File: src/rtl/bunny_pkg.sv
// Shared types and constants for the bunny game sequencer.
package bunny_pkg;

    typedef enum logic [1:0] {
        ST_IDLE  = 2'd0,
        ST_RUN   = 2'd1,
        ST_PAUSE = 2'd2,
        ST_OVER  = 2'd3
    } state_t;

    localparam int LAPS_MAX     = 255;
    localparam int DIV_BASE_DEF = 16;

endpackage

File: src/rtl/bunny_tick_div.sv
// Step prescaler: counts enabled cycles and pulses tick on the last
// cycle of each period.
module bunny_tick_div #(
    parameter int CNT_W = 5
) (
    input  logic             clk,
    input  logic             rst_n,
    input  logic             en,
    input  logic             clr,
    input  logic [CNT_W-1:0] period,
    output logic             tick
);

    logic [CNT_W-1:0] cnt;

    assign tick = en && (cnt == period - 1'b1);

    always_ff @(posedge clk or negedge rst_n) begin
        if (!rst_n) begin
            cnt <= '0;
        end else if (clr || tick) begin
            cnt <= '0;
        end else if (en) begin
            cnt <= cnt + 1'b1;
        end
    end

endmodule

File: src/rtl/bunny_step_sched.sv
// Game FSM for the bunny datapath: owns position, lives, laps, period
// latching and start/pause/hit priority; the prescaler lives in bunny_tick_div.
module bunny_step_sched
    import bunny_pkg::*;
#(
    parameter int DIV_BASE  = DIV_BASE_DEF,
    parameter int NUM_LIVES = 3,
    parameter int POS_W     = 4
) (
    input  logic             clk,
    input  logic             rst_n,
    input  logic             start,
    input  logic             pause,
    input  logic             hit,
    input  logic [1:0]       speed_sel,
    output logic [POS_W-1:0] pos,
    output logic             step,
    output logic [1:0]       state,
    output logic [1:0]       lives,
    output logic [7:0]       laps,
    output logic             game_over
);

    localparam int CNT_W = $clog2(DIV_BASE) + 1;

    state_t           st;
    logic [CNT_W-1:0] period;
    logic [CNT_W-1:0] sel_period;
    logic             tick;
    logic             div_en;
    logic             div_clr;

    assign sel_period = CNT_W'(DIV_BASE >> speed_sel);
    assign state      = st;

    // A hit or pause in RUN pre-empts the prescaler for that cycle.
    assign div_en  = (st == ST_RUN) && !hit && !pause;
    assign div_clr = ((st == ST_IDLE) && start)
                   || ((st == ST_RUN) && hit);

    bunny_tick_div #(
        .CNT_W (CNT_W)
    ) u_div (
        .clk    (clk),
        .rst_n  (rst_n),
        .en     (div_en),
        .clr    (div_clr),
        .period (period),
        .tick   (tick)
    );

    always_ff @(posedge clk or negedge rst_n) begin
        if (!rst_n) begin
            st        <= ST_IDLE;
            pos       <= '0;
            step      <= 1'b0;
            lives     <= 2'd0;
            laps      <= 8'd0;
            period    <= CNT_W'(DIV_BASE);
            game_over <= 1'b0;
        end else begin
            step <= 1'b0;
            unique case (st)
                ST_IDLE: begin
                    if (start) begin
                        st     <= ST_RUN;
                        pos    <= '0;
                        laps   <= 8'd0;
                        lives  <= 2'(NUM_LIVES);
                        period <= sel_period;
                    end
                end
                ST_RUN: begin
                    if (hit) begin
                        if (lives > 2'd1) begin
                            lives <= lives - 2'd1;
                            pos   <= '0;
                        end else begin
                            lives     <= 2'd0;
                            st        <= ST_OVER;
                            game_over <= 1'b1;
                        end
                    end else if (pause) begin
                        st <= ST_PAUSE;
                    end else if (tick) begin
                        pos    <= pos + 1'b1;
                        step   <= 1'b1;
                        period <= sel_period;
                        if (&pos && laps != 8'(LAPS_MAX)) begin
                            laps <= laps + 8'd1;
                        end
                    end
                end
                ST_PAUSE: begin
                    if (pause) begin
                        st <= ST_RUN;
                    end
                end
                ST_OVER: begin
                    if (start) begin
                        st        <= ST_IDLE;
                        game_over <= 1'b0;
                    end
                end
                default: st <= ST_IDLE;
            endcase
        end
    end

endmodule

File: config.mk
export PLATFORM = asap7
export DESIGN_NAME = bunny_step_sched
export DESIGN_NICKNAME = d
export VERILOG_FILES = /design/src/rtl/bunny_pkg.sv /design/src/rtl/bunny_tick_div.sv /design/src/rtl/bunny_step_sched.sv
export SDC_FILE = /design/constraint.sdc
export NUM_CORES = 1
export LEC_CHECK = 0
export ABC_AREA = 1
export BUFFER_PORTS_ARGS = -buffer_cell BUFx4_ASAP7_75t_R
export CORE_ASPECT_RATIO = 1.2
export CORE_MARGIN = 1
export CORE_UTILIZATION = 45
export CORNER = WC
export DETAILED_ROUTE_END_ITERATION = 10
export MAX_ROUTING_LAYER = M5
export PLACE_DENSITY = 0.63
export SETUP_SLACK_MARGIN = 10.0
export SLEW_MARGIN = 30
export SYNTH_ARGS = -nofsm -noshare
export SYNTH_HDL_FRONTEND = slang
export SYNTH_SLANG_ARGS = --single-unit
File: constraint.sdc
# times in ps, capacitances in fF
create_clock -name clk -period 760 [get_ports clk]
set_input_delay 152 -clock clk [delete_from_list [all_inputs] [get_ports clk]]
set_output_delay 152 -clock clk [all_outputs]
set_load 0.5 [all_outputs]
# Word level (Yosys, flattened, before mapping)
# Cells that the tools add are included.
[classes]
n_addsub = 5
order_cmp = 1
n_mux = 38
n_eq_ne = 19
reduce_logical = 21
shifts = 1
[ops]
columns = ["cell", "n"]
rows = [
  ["$mux 8", 5],
  ["$mux 5", 6],
  ["$mux 4", 5],
  ["$mux 2", 9],
  ["$pmux 8 s2", 1],
  ["$reduce_and 5->1", 3],
  ["$ne 2x2->1 const B", 7],
  ["$pmux 5 s2", 1],
  ["$ne 3x3->1 const B", 3],
  ["$add 8x1->8 const B", 1],
  ["$ne 8x8->1 const B", 1],
  ["$pmux 2 s4", 1],
  ["$pmux 4 s2", 1],
  ["$reduce_and 4->1", 2],
  ["$mux 1", 7],
  ["$logic_and 1x1->1", 6],
  ["$ne 3x2->1 const B", 2],
  ["$reduce_and 6->1", 1],
  ["$reduce_bool 2->1", 3],
  ["$add 5x1->5 const B", 1],
  ["$eq 5x5->1", 1],
  ["$shr 5x2->5 const A", 1],
  ["$sub 5x1->5 const B", 1],
  ["$add 4x1->4 const B", 1],
  ["11 further kinds", 15],
]
[totals]
regBits = 28
output_inout_bits = 18
input_bits = 7

# Longest topological paths before layout
[depth]
ltp_word = 8
mapped_depth = 10

# By module
# From an unflattened synthesis, not the netlist that was laid out.
[hier_totals]
hier_cells = 232
hier_area_um2 = 30.312
[by_module_without_submodules]
columns = ["mod", "seq_area_each_um2", "area_per_inst_um2", "cells_each", "instances"]
rows = [
  ["bunny_step_sched", 8.340, 23.518, 182, 1],
  ["bunny_tick_div", 1.895, 6.794, 50, 1],
]

# Least setup slack after synthesis
# No wires, ideal clock.
[synth_timing]
kind = "reg2reg"
from = "reg st[0] (netlist: state[0])"
to = "reg laps[6]"
synth_period_minus_slack_ps = 471.4
required_ps = 724.1
arrival_ps = 435.5
setup_ps = 35.9
path_slack_ps = 288.6
path_stages_with_launch = 10
path_cell_list = "DFFASRHQNx1 > INVx4 > NAND2x2 > NOR3x1 > OAI21x1 > NOR3x2 > OAI21x1 > BUFx6f > OAI21x1 > NAND2x2"
[synth_via]
elab_chain_len = 6
word_cells_on_any_way = 13
cone_classes = "6 x eq/ne; 1 x mux; 6 x reduce/logical"
[synth_rtl]
columns = ["element", "line", "rtl"]
rows = [
  ["start: declaration", "bunny_step_sched.sv:26", "state_t st;"],
  ["start signal: assignment", "bunny_step_sched.sv:54", "st <= ST_IDLE;"],
  ["start signal: assignment", "bunny_step_sched.sv:66", "st <= ST_RUN;"],
  ["start signal: assignment", "bunny_step_sched.sv:80", "st <= ST_OVER;"],
  ["$eq 2x1->1", "bunny_step_sched.sv:37, bunny_step_sched.sv:63", ""],
  ["$logic_and 1x1->1 (2 in series)", "bunny_step_sched.sv:37", "assign div_en = (st == ST_RUN) && !hit && !pause;"],
  ["$logic_and 1x1->1", "bunny_tick_div.sv:16", "assign tick = en && (cnt == period - 1'b1);"],
  ["$ne 2x1->1 (no source line)", "-", ""],
  ["$reduce_and 6->1 (no source line)", "-", ""],
  ["end signal: assignment", "bunny_step_sched.sv:90", "laps <= laps + 8'd1;"],
  ["end: declaration", "bunny_step_sched.sv:20", "output logic [7:0] laps,"],
]
# Several ways; a longest one is shown, not always the timed one.
# A chain may end at the register's enable or synchronous reset.

# Worst setup path after layout
[layout_timing]
from = "reg st[1] (netlist: state[1])"
to = "reg laps[6]"
# The elaborated chain is that of the path after synthesis.

==> flow_summary.json <==
{
  "yosysTopAreaCellShare_pct": 35.21,
  "clk_root_buffer_cell": "BUFx2_ASAP7_75t_R",
  "pin_count_of_the_biggest_net_entering_global_routing": 28,
  "synth.area.top_cells": "DFFASRHQNx1_ASAP7_75t_R 35%, NAND2x1_ASAP7_75t_R 9.9%, OAI21x1_ASAP7_75t_R 8.0%",
  "share_of_the_yosys_chip_area_belonging_to_registers_pct": 35.21,
  "die_area_sq_um": 100.9,
  "yosys.area.top_type": "DFFASRHQNx1_ASAP7_75t_R",
  "skew_ps": 8.473,
  "numPortBuffers": 24,
  "drc": 0,
  "initialDrtViolationCount": 16,
  "postSynth.topFlopCell": "DFFASRHQNx1_ASAP7_75t_R",
  "die_width_um": 9.337,
  "wl_m2_um": 179,
  "critPathTopFamily": "compound AO/OA/AOI/OAI gates",
  "first_global_vias": 1800,
  "synth.yosys.warnings": 1,
  "cts_resized": 0,
  "worst_setup_start_kind": "flip-flop",
  "power_density_nw_per_um2": 4959,
  "wl_um": 461,
  "timing.critical_path.cells": "INVx2 > NOR2x1 > BUFx2 > AO21x1 > INVx1 > AOI21x1 > NAND3x1 > NAND2x2",
  "numCtsBuffers": 3,
  "drtPass1Iterations": 4,
  "start_util_pct": 46.16,
  "post_synth_inst_count": 227,
  "global_route.usage.total_pct": 7.792,
  "power_uw": 172.4,
  "peakVddDrop_mv": 0.9786,
  "synthDistinctLibCells": 24,
  "die_height_um": 10.80,
  "finalNetCount": 288,
  "multiInputGateArea_sq_um": 16.21,
  "core_area_sq_um": 62.99,
  "report.final.slew_viol_count": 0,
  "post_drt_wl_per_cell_um": 1.340,
  "min_path_type": "input pin to asynchronous set/reset pin",
  "holdBufCountCts": 0,
  "max_stage_delay_ps": 133,
  "cp_data_required_time_ps": 811,
  "via_count": 1898,
  "fmax_ghz": 1.905,
  "antennaDiodeCount": 0,
  "post-synth-top-count-cell": "INVx1_ASAP7_75t_R",
  "static-leakage-power_nw": 343.2,
  "io-pin-count": 25,
  "postSynth.asyncResetShare_pct": 100.0,
  "area.sequential_sq_um": 10.24,
  "clock_tree.buffer_depth": 2,
  "slew_worst_pin_ps": 167.3,
  "syn-cell-area_sq_um": 29.07,
  "combPwrFrac_pct": 62.0,
  "status": "finished, final reports clean",
  "maxCapViolCount": 0,
  "post-cts-setup-buffers": 0,
  "cts.reportedPaths.clkPinSlew_ps": 67,
  "power.sequential.fraction_pct": 28.0,
  "grt_pass1_wl_um": 788,
  "tritoncts_num_sinks": 27,
  "drt.antenna.violating_nets": 0,
  "worstRegToRegCells": 8,
  "critPathLaunch": "state[1]",
  "power_report.internal_total_uw": 89.49,
  "place_congestion": 0.5391,
  "worst-r2r-setup-slack_ps": 235,
  "share_of_the_clock_period_used_by_the_worst_path_after_layout_pct": 69.06,
  "crit_path_buffers_inverters": 3,
  "placement_rows": 32,
  "tritoncts": "done",
  "switching_share_pct": 47.88,
  "setup.worst_path.end_class": "flip-flop",
  "r2r_start": "state[1]",
  "report.final.hold_viol_count": 0,
  "route.m4.wl_um": 20,
  "cpMaxStageDelayCell": "DFFASRHQNx1_ASAP7_75t_R",
  "htree_num_levels": 1,
  "timing.critical_path.fanout_max": 13,
  "postSynthRegisterBits": 27,
  "routed_m3_length_um": 242,
  "insertion_delay_ps": 76,
  "avgSynthCellArea_sq_um": 0.1281,
  "place_hpwl_um": 372.6,
  "period_minus_slack_ps": 524.9,
  "share_of_total_power_in_the_clock_network_pct": 10.0,
  "avgViaCountPerCell": 5.517,
  "max_slew_headroom_at_the_worst_pin_pct": 47.70,
  "crit_arrival_ps": 576,
  "areaGrowthSynthToFinish_pct": 19.56,
  "setup_total_negative_slack_ps": 0,
  "fillers": 379,
  "r2r-end": "laps[6]",
  "global_route.overflow_total": 0,
  "critPathKind": "flip-flop to flip-flop",
  "rsz_0062_raised_after_global_routing": "false",
  "drive_above_1_share_pct": 20.36,
  "netSwitchingPower_uw": 82.54,
  "ys_top_cells_by_count": "37 x INVx1_ASAP7_75t_R, 33 x NAND2x1_ASAP7_75t_R, 27 x DFFASRHQNx1_ASAP7_75t_R, 21 x NOR2x1_ASAP7_75t_R, 20 x OAI21x1_ASAP7_75t_R",
  "setup_violations": 0
}
-- flip-flops by register name, summed over array words and instances (netlist names) --
signal and count:
period 4, laps 8, game_over 1, state 2, step 1, pos 4, lives 2, u_div.cnt 5
-- power groups by stage --
| stage | clock, mW | combinational, mW | sequential (mW) |
|---|---|---|---|
| 2_1_floorplan | 0 | 0.0904 | 0.0465 |
| 3_3_place_gp | 0 | 0.104 | 0.0492 |
| 3_5_place_dp | 0 | 0.108 | 0.0494 |
| 4_1_cts | 0.0179 | 0.108 | 0.0485 |
| 5_1_grt | 0.0189 | 0.113 | 0.0493 |
| 6_report | 0.0172 | 0.107 | 0.0483 |
-- stage by stage --
step | cell area, sq um | hold WS [ps] | setup slack (ps) | cells | utilization [%]
floorplan | 30.21 | 91.69 | 288.6 | 253 | -
global placement | 34.02 | 97.85 | 189.9 | 337 | 54.00
detailed placement | 34.34 | 96.16 | 229.5 | 340 | 54.51
CTS | 34.76 | 77.16 | 233.8 | 344 | 55.19
global route | 34.76 | 73.39 | 210.8 | 344 | 55.19
finish | 34.76 | 78.78 | 235.1 | 344 | 55.19
-- cells by family (layout without fill, tap and decap cells) --
group                     after synthesis  after routing  share of synthesized area [%]
AOI/OAI and AO/OA                      44             44                          16.05
xor gates and xnor gates                7              7                          3.912
buffers and inverters                  48             75                          8.877
DFF                                    27             27                          35.21
other                                   1             27                         0.1505
and+or+nand+nor                       100            100                          35.81
-- area by class of cell --
| type | count | area share (%) |
|---|---|---|
| inverter | 43 | 5.747 |
| sequential | 27 | 29.45 |
| tie | 27 | 3.398 |
| multi-input combinational | 151 | 46.64 |
| clock buffer | 4 | 1.216 |
| tap | 64 | 5.369 |
| timing repair buffer | 28 | 8.180 |
-- worst max path at each step --
stage                     depth (start not counted)  slack, ps         to
after floorplan                                   9        289    laps[6]
after global placement                            9        190    laps[6]
after detailed placement                         11        230  period[2]
after CTS                                         8        234    laps[6]
after global routing                              8        211     pos[0]
final                                             8        235    laps[6]
-- worst register-to-register path, stage delays in order, from the launching register on --
cell                     delay, ps
DFFASRHQNx1_ASAP7_75t_R        133
INVx2_ASAP7_75t_R               40
NOR2x1_ASAP7_75t_R              32
BUFx2_ASAP7_75t_R               72
AO21x1_ASAP7_75t_R              54
INVx1_ASAP7_75t_R               20
AOI21x1_ASAP7_75t_R             83
NAND3x1_ASAP7_75t_R             44
NAND2x2_ASAP7_75t_R             23
-- cell usage in the layout, fill, tap and decap left out --
cell / instances
AND2x2_ASAP7_75t_R: 4
AND3x1_ASAP7_75t_R: 16
AO21x1_ASAP7_75t_R: 15
AOI21x1_ASAP7_75t_R: 7
BUFx10_ASAP7_75t_R: 1
BUFx2_ASAP7_75t_R: 4
BUFx3_ASAP7_75t_R: 2
BUFx4_ASAP7_75t_R: 24
BUFx6f_ASAP7_75t_R: 1
DFFASRHQNx1_ASAP7_75t_R: 27
INVx1_ASAP7_75t_R: 37
INVx2_ASAP7_75t_R: 5
INVx4_ASAP7_75t_R: 1
NAND2x1_ASAP7_75t_R: 33
NAND2x2_ASAP7_75t_R: 5
NAND3x1_ASAP7_75t_R: 14
NOR2x1_ASAP7_75t_R: 21
NOR3x1_ASAP7_75t_R: 2
NOR3x2_ASAP7_75t_R: 1
OA21x2_ASAP7_75t_R: 2
OAI21x1_ASAP7_75t_R: 20
OR2x2_ASAP7_75t_R: 1
OR3x1_ASAP7_75t_R: 3
TIEHIx1_ASAP7_75t_R: 27
XNOR2x1_ASAP7_75t_R: 1
XNOR2x2_ASAP7_75t_R: 1
XOR2x2_ASAP7_75t_R: 5
-- metal layers --
metal / GRT usage (%) / share of wire [%] / vias up
M4: 1.134 / 4.3 / 21
M3: 12.93 / 52 / 58
M6: - / 0 / 0
M5: 1.906 / 3.9 / 0
M2: 12.98 / 39 / 1032
M1: - / - / 787
M7: - / 0 / -
Note: power is estimated with default switching activity, not from simulation.
